$ cat config.mk
export PLATFORM = asap7
export DESIGN_NAME = sd_cmd_phy_gen2
export DESIGN_NICKNAME = d
export VERILOG_FILES = /design/src/rtl/sd_cmd_phy_pkg.sv /design/src/rtl/sd_crc7.sv /design/src/rtl/sd_cmd_phy_gen2.sv
export SDC_FILE = /design/constraint.sdc
export NUM_CORES = 1
export LEC_CHECK = 0
export BUFFER_PORTS_ARGS = -buffer_cell BUFx2_ASAP7_75t_R
export CORE_ASPECT_RATIO = 0.75
export CORE_MARGIN = 1
export CORE_UTILIZATION = 50
export CORNER = TC
export DETAILED_ROUTE_END_ITERATION = 10
export PLACE_DENSITY = 0.72
export REMOVE_ABC_BUFFERS = 1
export SLEW_MARGIN = 20
export SYNTH_ARGS = -nofsm -noshare
export SYNTH_HDL_FRONTEND = slang
export SYNTH_HIERARCHICAL = 1
export SYNTH_MINIMUM_KEEP_SIZE = 0
export SYNTH_SLANG_ARGS = --single-unit
$ cat constraint.sdc
# times in ps, capacitances in fF
create_clock -name sd_clock -period 430 [get_ports sd_clock]
set_clock_uncertainty 10 [all_clocks]
set_input_delay 43 -clock sd_clock [delete_from_list [all_inputs] [get_ports sd_clock]]
set_output_delay 43 -clock sd_clock [all_outputs]
set_load 2 [all_outputs]
$ cat src/rtl/sd_cmd_phy_pkg.sv
// Shared definitions for the SD command-line PHY.
//   state_t    : controller states
//   resp_t     : response-type encodings presented on resp_type
//   CRC7_POLY  : x^7 + x^3 + 1, with the x^7 term implicit
package sd_cmd_phy_pkg;

  typedef enum logic [2:0] {
    ST_IDLE,
    ST_SEND,
    ST_TURN,
    ST_WAIT_RESP,
    ST_RECEIVE,
    ST_DONE
  } state_t;

  typedef enum logic [1:0] {
    RESP_NONE        = 2'b00,
    RESP_SHORT       = 2'b01,
    RESP_LONG        = 2'b10,
    RESP_SHORT_NOCRC = 2'b11
  } resp_t;

  localparam logic [6:0] CRC7_POLY = 7'h09;

endpackage

$ cat src/rtl/sd_crc7.sv
// Serial CRC7 generator, one bit per clock, MSB of the message first.
//   clk, rst_n : clock and asynchronous active-low reset
//   clear      : zero the remainder (takes priority over enable)
//   enable     : fold data_in into the remainder this cycle
//   data_in    : message bit
//   crc_out    : current 7-bit remainder
module sd_crc7
  import sd_cmd_phy_pkg::*;
(
  input  logic       clk,
  input  logic       rst_n,
  input  logic       clear,
  input  logic       enable,
  input  logic       data_in,
  output logic [6:0] crc_out
);

  logic feedback;

  assign feedback = data_in ^ crc_out[6];

  always_ff @(posedge clk or negedge rst_n) begin
    if (!rst_n) begin
      crc_out <= '0;
    end else if (clear) begin
      crc_out <= '0;
    end else if (enable) begin
      crc_out <= {crc_out[5:0], 1'b0} ^ (feedback ? CRC7_POLY : 7'h00);
    end
  end

endmodule

$ cat src/rtl/sd_cmd_phy_gen2.sv
// SD command-line PHY: serialises a 48-bit command with generated CRC7 and
// end bit, then receives a none/short/long response, checking CRC7, end bit
// and a start-bit timeout.
// Build option: define SD_CMD_PHY_CRC_CHECK_EN to include the response CRC7
// checker; without it crc_error is tied low.
// Ports:
//   sd_clock, reset   : clock, asynchronous active-low reset
//   strobe_in/ack_out : host command request / one-cycle acceptance pulse
//   cmd_to_send       : start, direction, index and argument bits
//   resp_type         : expected response type (see resp_t)
//   strobe_out/ack_in : result valid (held) / host consumed it
//   idle_in           : synchronous abort to IDLE, highest priority
//   response          : received frame, right-aligned
//   crc_error, end_bit_error, command_timeout : response status flags
//   busy              : not in IDLE
//   cmd_out/cmd_oe/cmd_in : CMD pad data out, output enable, data in
module sd_cmd_phy_gen2
  import sd_cmd_phy_pkg::*;
#(
  parameter int CMD_W          = 48,
  parameter int SHORT_RESP_W   = 48,
  parameter int LONG_RESP_W    = 136,
  parameter int TIMEOUT_CYCLES = 64,
  parameter int TURNAROUND     = 2
) (
  input  logic                   sd_clock,
  input  logic                   reset,
  input  logic                   strobe_in,
  input  logic                   ack_in,
  input  logic                   idle_in,
  input  logic [CMD_W-9:0]       cmd_to_send,
  input  logic [1:0]             resp_type,
  output logic                   ack_out,
  output logic                   strobe_out,
  output logic [LONG_RESP_W-1:0] response,
  output logic                   crc_error,
  output logic                   end_bit_error,
  output logic                   command_timeout,
  output logic                   busy,
  output logic                   cmd_out,
  output logic                   cmd_oe,
  input  logic                   cmd_in
);

  localparam int CMD_BITS = CMD_W - 8;
  localparam int CNT_MAX  = (LONG_RESP_W > TIMEOUT_CYCLES) ? LONG_RESP_W : TIMEOUT_CYCLES;
  localparam int CNT_W    = $clog2(CNT_MAX + 1);

  localparam logic [CNT_W-1:0] CNT_ONE    = CNT_W'(1);
  localparam logic [CNT_W-1:0] CRC_FIRST  = CNT_W'(CMD_BITS);
  localparam logic [CNT_W-1:0] SEND_LAST  = CNT_W'(CMD_W - 1);
  localparam logic [CNT_W-1:0] TURN_LAST  = CNT_W'(TURNAROUND - 1);
  localparam logic [CNT_W-1:0] WAIT_LAST  = CNT_W'(TIMEOUT_CYCLES - 1);
  localparam logic [CNT_W-1:0] SHORT_LAST = CNT_W'(SHORT_RESP_W - 1);
  localparam logic [CNT_W-1:0] LONG_LAST  = CNT_W'(LONG_RESP_W - 1);

  state_t              state, state_nxt;
  logic [CNT_W-1:0]    cnt;
  logic [CMD_BITS-1:0] cmd_sh;
  resp_t               rtype;
  logic [6:0]          tx_crc;
  logic [2:0]          crc_idx;
  logic [CNT_W-1:0]    rx_last;
  logic                accept;
  logic                tx_crc_en;
  logic                rx_last_bit;

  assign accept      = (state == ST_IDLE) && strobe_in && !idle_in;
  assign tx_crc_en   = (state == ST_SEND) && (cnt < CRC_FIRST) && !idle_in;
  assign rx_last     = (rtype == RESP_LONG) ? LONG_LAST : SHORT_LAST;
  assign rx_last_bit = (state == ST_RECEIVE) && (cnt == rx_last);
  // CRC bits are sent MSB first: bit position CMD_BITS maps to crc[6].
  assign crc_idx     = 3'(CMD_W - 2 - int'(cnt));
  assign busy        = (state != ST_IDLE);

  sd_crc7 u_tx_crc (
    .clk     (sd_clock),
    .rst_n   (reset),
    .clear   (accept),
    .enable  (tx_crc_en),
    .data_in (cmd_sh[CMD_BITS-1]),
    .crc_out (tx_crc)
  );

  // State register. Pad controls decode from it, so an asynchronous reset
  // releases the line immediately.
  always_ff @(posedge sd_clock or negedge reset) begin
    if (!reset) begin
      state <= ST_IDLE;
    end else begin
      // NOTE: sequential state uses non-blocking assignments so every register
      // samples pre-edge values regardless of block ordering.
      state <= state_nxt;
    end
  end

  always_comb begin
    // NOTE: every output and the next state get a default first, so no path
    // through the case can leave one unassigned and infer a latch.
    state_nxt  = state;
    ack_out    = 1'b0;
    strobe_out = 1'b0;
    cmd_oe     = 1'b0;
    cmd_out    = 1'b1;
    case (state)
      ST_IDLE: begin
        if (strobe_in) begin
          ack_out   = 1'b1;
          state_nxt = ST_SEND;
        end
      end
      ST_SEND: begin
        cmd_oe = 1'b1;
        if (cnt < CRC_FIRST)      cmd_out = cmd_sh[CMD_BITS-1];
        else if (cnt < SEND_LAST) cmd_out = tx_crc[crc_idx];
        else                      cmd_out = 1'b1;
        if (cnt == SEND_LAST) state_nxt = (rtype == RESP_NONE) ? ST_DONE : ST_TURN;
      end
      ST_TURN: begin
        if (cnt == TURN_LAST) state_nxt = ST_WAIT_RESP;
      end
      ST_WAIT_RESP: begin
        // A start bit on the final wait cycle wins over the timeout.
        if (!cmd_in)                state_nxt = ST_RECEIVE;
        else if (cnt == WAIT_LAST)  state_nxt = ST_DONE;
      end
      ST_RECEIVE: begin
        if (cnt == rx_last) state_nxt = ST_DONE;
      end
      ST_DONE: begin
        strobe_out = 1'b1;
        if (ack_in) state_nxt = ST_IDLE;
      end
      default: state_nxt = ST_IDLE;
    endcase
    if (idle_in) begin
      state_nxt = ST_IDLE;
      ack_out   = 1'b0;
    end
  end

  // Datapath: cnt counts bits sent, turnaround cycles, wait cycles, or bits
  // received (start bit included), depending on the state.
  always_ff @(posedge sd_clock or negedge reset) begin
    if (!reset) begin
      cnt             <= '0;
      cmd_sh          <= '0;
      rtype           <= RESP_NONE;
      // NOTE: response is a register bank, not a memory, so it is reset like
      // any other flop to guarantee a clean zero after power-up.
      response        <= '0;
      command_timeout <= 1'b0;
      end_bit_error   <= 1'b0;
    end else if (idle_in) begin
      cnt <= '0;
    end else begin
      case (state)
        ST_IDLE: begin
          if (strobe_in) begin
            cmd_sh          <= cmd_to_send;
            rtype           <= resp_t'(resp_type);
            response        <= '0;
            command_timeout <= 1'b0;
            end_bit_error   <= 1'b0;
            cnt             <= '0;
          end
        end
        ST_SEND: begin
          cmd_sh <= cmd_sh << 1;
          cnt    <= (cnt == SEND_LAST) ? '0 : cnt + CNT_ONE;
        end
        ST_TURN: begin
          cnt <= (cnt == TURN_LAST) ? '0 : cnt + CNT_ONE;
        end
        ST_WAIT_RESP: begin
          if (!cmd_in) begin
            response <= {response[LONG_RESP_W-2:0], cmd_in};
            cnt      <= CNT_ONE;
          end else if (cnt == WAIT_LAST) begin
            command_timeout <= 1'b1;
            response        <= '0;
            cnt             <= '0;
          end else begin
            cnt <= cnt + CNT_ONE;
          end
        end
        ST_RECEIVE: begin
          response <= {response[LONG_RESP_W-2:0], cmd_in};
          if (cnt == rx_last) begin
            end_bit_error <= !cmd_in;
            cnt           <= '0;
          end else begin
            cnt <= cnt + CNT_ONE;
          end
        end
        default: ;
      endcase
    end
  end

`ifdef SD_CMD_PHY_CRC_CHECK_EN
  logic [6:0]       rx_crc;
  logic [CNT_W-1:0] rx_pos;
  logic             rx_bit;
  logic             rx_crc_en;

  // rx_pos is the index of the bit on cmd_in (start bit = 0).
  assign rx_pos = (state == ST_RECEIVE) ? cnt : '0;
  assign rx_bit = !idle_in && (((state == ST_WAIT_RESP) && !cmd_in) || (state == ST_RECEIVE));
  // Long responses skip start, direction and six reserved bits.
  assign rx_crc_en = rx_bit &&
    ((rtype == RESP_LONG) ? ((rx_pos >= CNT_W'(8)) && (rx_pos < CNT_W'(LONG_RESP_W - 8)))
                          : (rx_pos < CNT_W'(SHORT_RESP_W - 8)));

  sd_crc7 u_rx_crc (
    .clk     (sd_clock),
    .rst_n   (reset),
    .clear   (accept),
    .enable  (rx_crc_en),
    .data_in (cmd_in),
    .crc_out (rx_crc)
  );

  // On the end bit, response[6:0] still holds the seven received CRC bits.
  always_ff @(posedge sd_clock or negedge reset) begin
    if (!reset) begin
      crc_error <= 1'b0;
    end else if (accept) begin
      crc_error <= 1'b0;
    end else if (rx_last_bit && !idle_in) begin
      crc_error <= (rtype != RESP_SHORT_NOCRC) && (response[6:0] != rx_crc);
    end
  end
`else
  assign crc_error = 1'b0;
`endif

endmodule

==> key figures, run 1 <==
Run status
  – Outcome: complete, but fails checks
  – Failing checks: hold timing

Die
  – Die outline height: 16.74 um
  – Num ports: 192
  – Row cnt: 54
  – Core box area: 285.8 um^2
  – Initial Utilization: 50.66%
  – Die width: 21.65 um
  – Full die area: 362.3 um^2

Clock network
  – CTS Buffer Depth: 2
  – TritonCTS buffer count: 17
  – CTS Sinks: 198
  – Clock latency on the worst-skew pair: 88 ps
  – Reg clk slew, reported paths: 21 ps
  – Clk root buf: BUFx4
  – H-tree Lvls: 4
  – CTS tree: built

Critical path
  – CP max stage delay: 62 ps
  – Critical Path Slowest Stage Cell: DFFASRHQNx1
  – Req. time, crit path: 377 ps
  – Worst setup SP type: flop
  – CP delay by family, top: simple AND/OR/NAND/NOR gates
  – CP Max Fanout: 32
  – Worst Setup End Kind: primary output
  – Worst-path cell chain: INVx1 > OR3x1 > BUFx6f > OR5x1 > OA21x2 > BUFx2
  – Type of the worst setup path: flop to primary output
  – CP arrival: 360 ps
  – Worst path buffer plus inverter count: 3

Yosys
  – Post-synth top cells: DFFASRHQNx1, INVx1, OR3x1
  – Synth area leaders: DFFASRHQNx1, OAI21x1, OR3x1
  – Mapped Cells: 973
  – Synth warn: 33
  – Average size of a mapped cell: 0.1488 um^2
  – Async SR Flop Fraction: 100.0%
  – Ys flop type: DFFASRHQNx1
  – Synth area leader: DFFASRHQNx1
  – Share of Yosys cell area claimed by the top area cell type: 51.84%
  – Flops & latches, synth: 198
  – Count leader, synth: DFFASRHQNx1
  – Mapped Area: 144.8 um^2
  – Sequential area share after synthesis: 51.84%
  – Unique masters post-synth: 37

Drt
  – Post-DR wirelength/cell: 1.926 um
  – Vias: 10.61k
  – Antenna violation net count after detailed routing: 0
  – Iter 0 DRT Violations: 340
  – 1st-pass router iterations: 4
  – Routed WL: 2970 um
  – Via density: 6.882
  – DRC: 0

Placed design
  – DP HPWL: 2056 um
  – Gp weighted congestion: 0.5684
  – Cell Area, Placed: 166.9 um^2
  – I/O Buffers: 190

STA
  – Final Hold Viols: 1
  – Final Cycle Share: 96.06%
  – Worst-Margin Slew: 166.9 ps
  – Min Tclk post-route: 413.0 ps
  – Relative slew slack: 47.84%
  – Min Hold Slack: -0.02294 ps
  – RSZ-0062 raised after global routing: false
  – # setup viols final: 0
  – Max Transition Viols Final: 0
  – Fmax: 2421 MHz
  – Setup TNS: 0 ps

Global routing
  – Grt total ovfl: 0
  – Largest net degree at the start of global routing: 91
  – Vias in the first global route: 9659
  – First-pass GRT wire length: 4816 um
  – Top Usage Layer GRT: M2
  – Gr usage total: 10.07%
  – Grt M4 use: 3.178%
  – M2 Track Usage GR: 25.03%
  – M3 Track Usage GR: 18.94%

Finish
  – Fin area: 179.5 um^2
  – Fillcell total: 1491
  – Reg area: 75.06 um^2
  – Nets: 1469
  – Diodes inserted: 0
  – Area Overhead vs Synth: 23.98%
  – Multi-input logic area: 55.42 um^2
  – Share of layout cells above drive strength 1: 29.29%

Power and ir drop
  – Total power: 1536 uW
  – VDD IR max: 3.936 mV
  – Pleak: 0.1377 uW
  – P per Cell Area: 8557 nW/um^2

Flow run
  – Max-cap violations: 0

Min path
  – Hold Crit Class: primary input to async pin
==> sequential cells by signal (all words and copies together) (netlist names) <==
name / flops
response: 136
cmd_sh: 40
cnt: 8
u_tx_crc/crc_out: 7
state: 3
rtype: 2
command_timeout: 1
end_bit_error: 1
==> power by group <==
part	total (uW)	switching, uW	internal (uW)
Combinational	586	378	208
Sequential	520	54.5	465
Clock	431	228	202
Total	1540	660	876
==> path summary, 6_finish.rpt <==
check | cells after the start | slack [ps] | from | end
max | 6 | 17 | state[1] | cmd_out
min | 4 | -0.02 | reset | cmd_sh[35]
max reg2reg | 7 | 21 | cnt[3] | response[63]
min reg2reg | 1 | 46 | response[135] | response[135]
max in group asynchronous | 4 | 351 | reset | response[19]
min in group sd_clock | 5 | 5 | cmd_to_send[12] | cmd_sh[12]
==> worst register-to-register path, stage by stage (launching register included) <==
cell         delay [ps]
DFFASRHQNx1          80
OR2x2                35
OR5x1                53
AND2x2               28
OR2x2                30
BUFx10               34
OR3x1               106
OAI21x1               9
==> logic make-up (layout without fill, tap and decap cells) <==
group | after synthesis | in the layout | share of synthesized area (%)
buffers and inverters | 240 | 505 | 9.798
AO/OA/AOI/OAI | 267 | 267 | 21.54
other | 3 | 199 | 0.09063
XOR/XNOR | 2 | 2 | 0.2417
AND/OR/NAND/NOR | 263 | 263 | 16.49
flip-flops | 198 | 198 | 51.84
==> placed cells by master (no fill, tap or decap), drive strengths merged, types with 2 or more instances in the layout <==
cell and instances:
BUF 326, DFFASRHQN 198, TIEHI 198, INV 175, OR3 150, OAI21 142, NAND2 56, OA211 48
AOI21 44, AO21 15, AND4 11, AND2 11, NOR2 9, OA21 7, OR2 7, AND3 6
OR4 5, AO221 4, CKINVDC 4, NOR3 3, AOI211 3, OR5 2, NAND3 2
==> metal layers <==
layer / routed length, um / vias to the layer above
M1: - / 3913
M2: 1079 / 5888
M3: 1435 / 689
M4: 336 / 122
M5: 119 / 0
M6: 0 / 0
M7: 0 / -
==> stage by stage <==
| stage | instances | utilization [%] | worst slack (ps) |
|---|---|---|---|
| after floorplan | 1095 | - | -210.3 |
| after global placement | 1422 | 58.39 | 63.56 |
| after detailed placement | 1422 | 58.39 | 59.29 |
| after CTS | 1538 | 62.71 | 10.50 |
| after global routing | 1542 | 62.81 | 2.457 |
| final | 1542 | 62.81 | 16.95 |
==> area by class of cell <==
cell class | instances | area share, %
repair buffers | 307 | 13.26
flip-flops and latches | 198 | 41.81
clock inverters | 13 | 1.291
multi-input cells | 532 | 30.87
inverters | 166 | 4.069
clock buffers | 19 | 2.087
well taps | 108 | 1.754
tie cells | 199 | 4.849
==> repair_timing <==
| action | 4_1_cts | 5_1_grt |
|---|---|---|
| hold endpoints to repair | 117 | 4 |
| hold buffers | 81 | 4 |
| setup buffers | 3 | 0 |
| setup endpoints to repair | 1 | 0 |
Power figures use the tool's default switching activity.
==> run 2, diff against run 1 <==
- PLACE_DENSITY: 0.72 -> 0.74
==> run 2 against run 1 <==
  * Critical path depth shrank 1
  * Maximum frequency up 1.2%
  * The flow now finishes without violations
  * Clock power is 1% higher
  * Wire length fell by 1.6%
  * Die area stayed put
  * Flip-flop and latch count unchanged
  * Critical endpoint is now cmd_oe
  * Hold slack better by 5.1 ps
==> key figures, run 2 (same netlist as run 1, synthesis figures left out) <==
Power and ir drop
  – VDD IR max: 3.876 mV (-1.5%)
  – Pleak: 0.1381 uW (+0.32%)
  – P per Cell Area: 8616 nW/um^2 (+0.69%)

STA
  – Max Transition Viols Final: 0 (unchanged)
  – Min Hold Slack: 5.116 ps (+5.139 ps)
  – Relative slew slack: 30.10% (-18 points)
  – Fmax: 2450 MHz (+1.2%)
  – Min Tclk post-route: 408.1 ps (-4.929 ps)
  – Final Hold Viols: 0 (-1)
  – Final Cycle Share: 94.91% (-1.1 points)
  – # setup viols final: 0 (unchanged)
  – Worst-Margin Slew: 223.7 ps (+56.77 ps)
  – RSZ-0062 raised after global routing: false

Clock network
  – CTS Sinks: 198 (unchanged)
  – Reg clk slew, reported paths: 19 ps (about the same)
  – CTS Buffer Depth: 2 (unchanged)
  – Clk root buf: BUFx4
  – H-tree Lvls: 4 (unchanged)
  – TritonCTS buffer count: 17 (unchanged)
  – Clock latency on the worst-skew pair: 88 ps (about the same)
  – CTS tree: built

Drt
  – DR top layer: M5
  – 1st-pass router iterations: 4 (unchanged)
  – Via density: 6.865 (-0.24%)
  – M4 Wirelength: 342 um (+1.8%)
  – Vias: 10.55k (-0.63%)
  – M2 WL: 1071 um (-0.74%)
  – Post-DR wirelength/cell: 1.903 um (-1.2%)
  – Iter 0 DRT Violations: 353 (+3.8%)
  – Antenna violation net count after detailed routing: 0 (unchanged)
  – DRC: 0 (unchanged)
  – WL M3: 1403 um (-2.2%)
  – Routed WL: 2923 um (-1.6%)

Critical path
  – CP arrival: 355 ps (-5 ps)
  – Critical Path Slowest Stage Cell: DFFASRHQNx1
  – Critical path depth: 5 (-1)
  – Worst setup SP type: flop
  – Worst-path cell chain: INVx1 > OR3x2 > BUFx16f > INVx2 > BUFx2
  – FF-to-FF setup slack: 49 ps (+28 ps)
  – Type of the worst setup path: flop to primary output
  – CP Launch Point: state[1]
  – Worst r2r path cells: 7 (unchanged)
  – Worst Setup End Kind: primary output
  – CP delay by family, top: buffers and inverters
  – Worst reg2reg startpoint: cnt[7]
  – Worst path buffer plus inverter count: 4 (+1)
  – RR Endpoint: response[131]
  – CP Max Fanout: 80 (+150%)
  – Setup crit end: cmd_oe
  – Req. time, crit path: 377 ps (about the same)
  – CP max stage delay: 69 ps (+7 ps)

Die
  – Initial Utilization: 50.66% (unchanged)
  – Num ports: 192 (unchanged)
  – Die outline height: 16.74 um (unchanged)
  – Core box area: 285.8 um^2 (unchanged)
  – Row cnt: 54 (unchanged)
  – Die width: 21.65 um (unchanged)
  – Full die area: 362.3 um^2 (unchanged)

Finish
  – Share of layout cells above drive strength 1: 29.13% (-0.16 points)
  – Commonest non-fill, non-tap cells in the layout: BUFx2, DFFASRHQNx1, TIEHIx1
  – Fin util: 62.76% (about the same)
  – Fillcell total: 1503 (+0.80%)
  – Largest reg by FF count: response
  – Area Overhead vs Synth: 23.87% (about the same)
  – Reg area: 75.06 um^2 (unchanged)
  – Biggest regs: response x136, cmd_sh x40, cnt x8
  – Nets: 1463 (-0.41%)
  – Multi-input logic area: 55.43 um^2 (about the same)
  – Commonest non-fill, non-tap cell in the layout: BUFx2
  – Max reg flops: 136 (unchanged)
  – Diodes inserted: 0 (unchanged)

Global routing
  – Vias in the first global route: 9578 (-0.84%)
  – Largest net degree at the start of global routing: 81 (-11%)
  – Grt total ovfl: 0 (unchanged)
  – First-pass GRT wire length: 4716 um (-2.1%)
  – Gr usage total: 9.856% (-0.22 points)

Placed design
  – I/O Buffers: 190 (unchanged)
  – DP HPWL: 2043 um (-0.63%)
  – Gp weighted congestion: 0.5723 (+0.69%)

Min path
  – Hold wc startpoint: cmd_to_send[35]
  – Hold Crit Class: primary input to flop

Run status
  – Outcome: finished, final reports clean

Flow run
  – Max-cap violations: 0 (unchanged)
[run 2: cell types whose count changed in the layout (fill, tap and decap cells not counted), sizes merged]
cell  before  now
BUF      326  321
INV      175  174
[run 2: per-layer routing]
metal	up-vias	global-route usage (%)
M7	-	0
M6	0	0
M5	0	2.648
M4	120	3.112
M3	696	18.63
M2	5830	24.44
M1	3899	-
[run 2: area by class of cell]
class,count,share of cell area [%]
inverter,166,4.081
clock inverter,12,1.252
timing repair buffer,301,13.10
tie,199,4.853
tap,108,1.756
multi-input combinational,532,30.91
clock buffer,20,2.203
sequential,198,41.85
[run 2: worst min-delay path, cell delays in order]
cell and delay, ps:
BUFx2 15, BUFx2 18, NAND2x1 10, OA211x2 23, AOI21x1 8
[run 2: how the worst min path moves through the flow]
| stage | end | slack, ps | cells past startpoint |
|---|---|---|---|
| floorplan | cmd_sh[0] | 12 | 0 |
| global placement | cmd_sh[25] | 46 | 1 |
| detailed placement | cmd_sh[36] | 47 | 1 |
| CTS | cmd_sh[35] | 0.006 | 5 |
| global route | cmd_sh[20] | 0.04 | 5 |
| finish | cmd_sh[35] | 5 | 5 |
[run 2: what timing repair did]
action	in CTS	in global routing
hold buffers	65	13
endpoints found under the hold margin	128	13
setup buffers	0	4
setup endpoints to repair	1	2
[run 2: metrics by stage]
stage	power [uW]	setup WS [ps]	area, um^2	std cells	setup TNS [ps]
2_1_floorplan	972.2	-210.3	146.5	1095	-22406
3_3_place_gp	1085	61.15	166.8	1422	0
5_1_grt	1597	5.969	179.4	1536	0
4_1_cts	1538	4.057	178.0	1519	0
6_report	1545	21.88	179.4	1536	0
3_5_place_dp	1091	56.00	166.8	1422	0
[run 2: report_power, final]
| group | leakage, uW | total (uW) | internal [uW] | switching [uW] |
|---|---|---|---|---|
| clock | 0.00785 | 437 | 211 | 226 |
| combinational | 0.100 | 589 | 211 | 378 |
| sequential | 0.0300 | 520 | 465 | 54.4 |
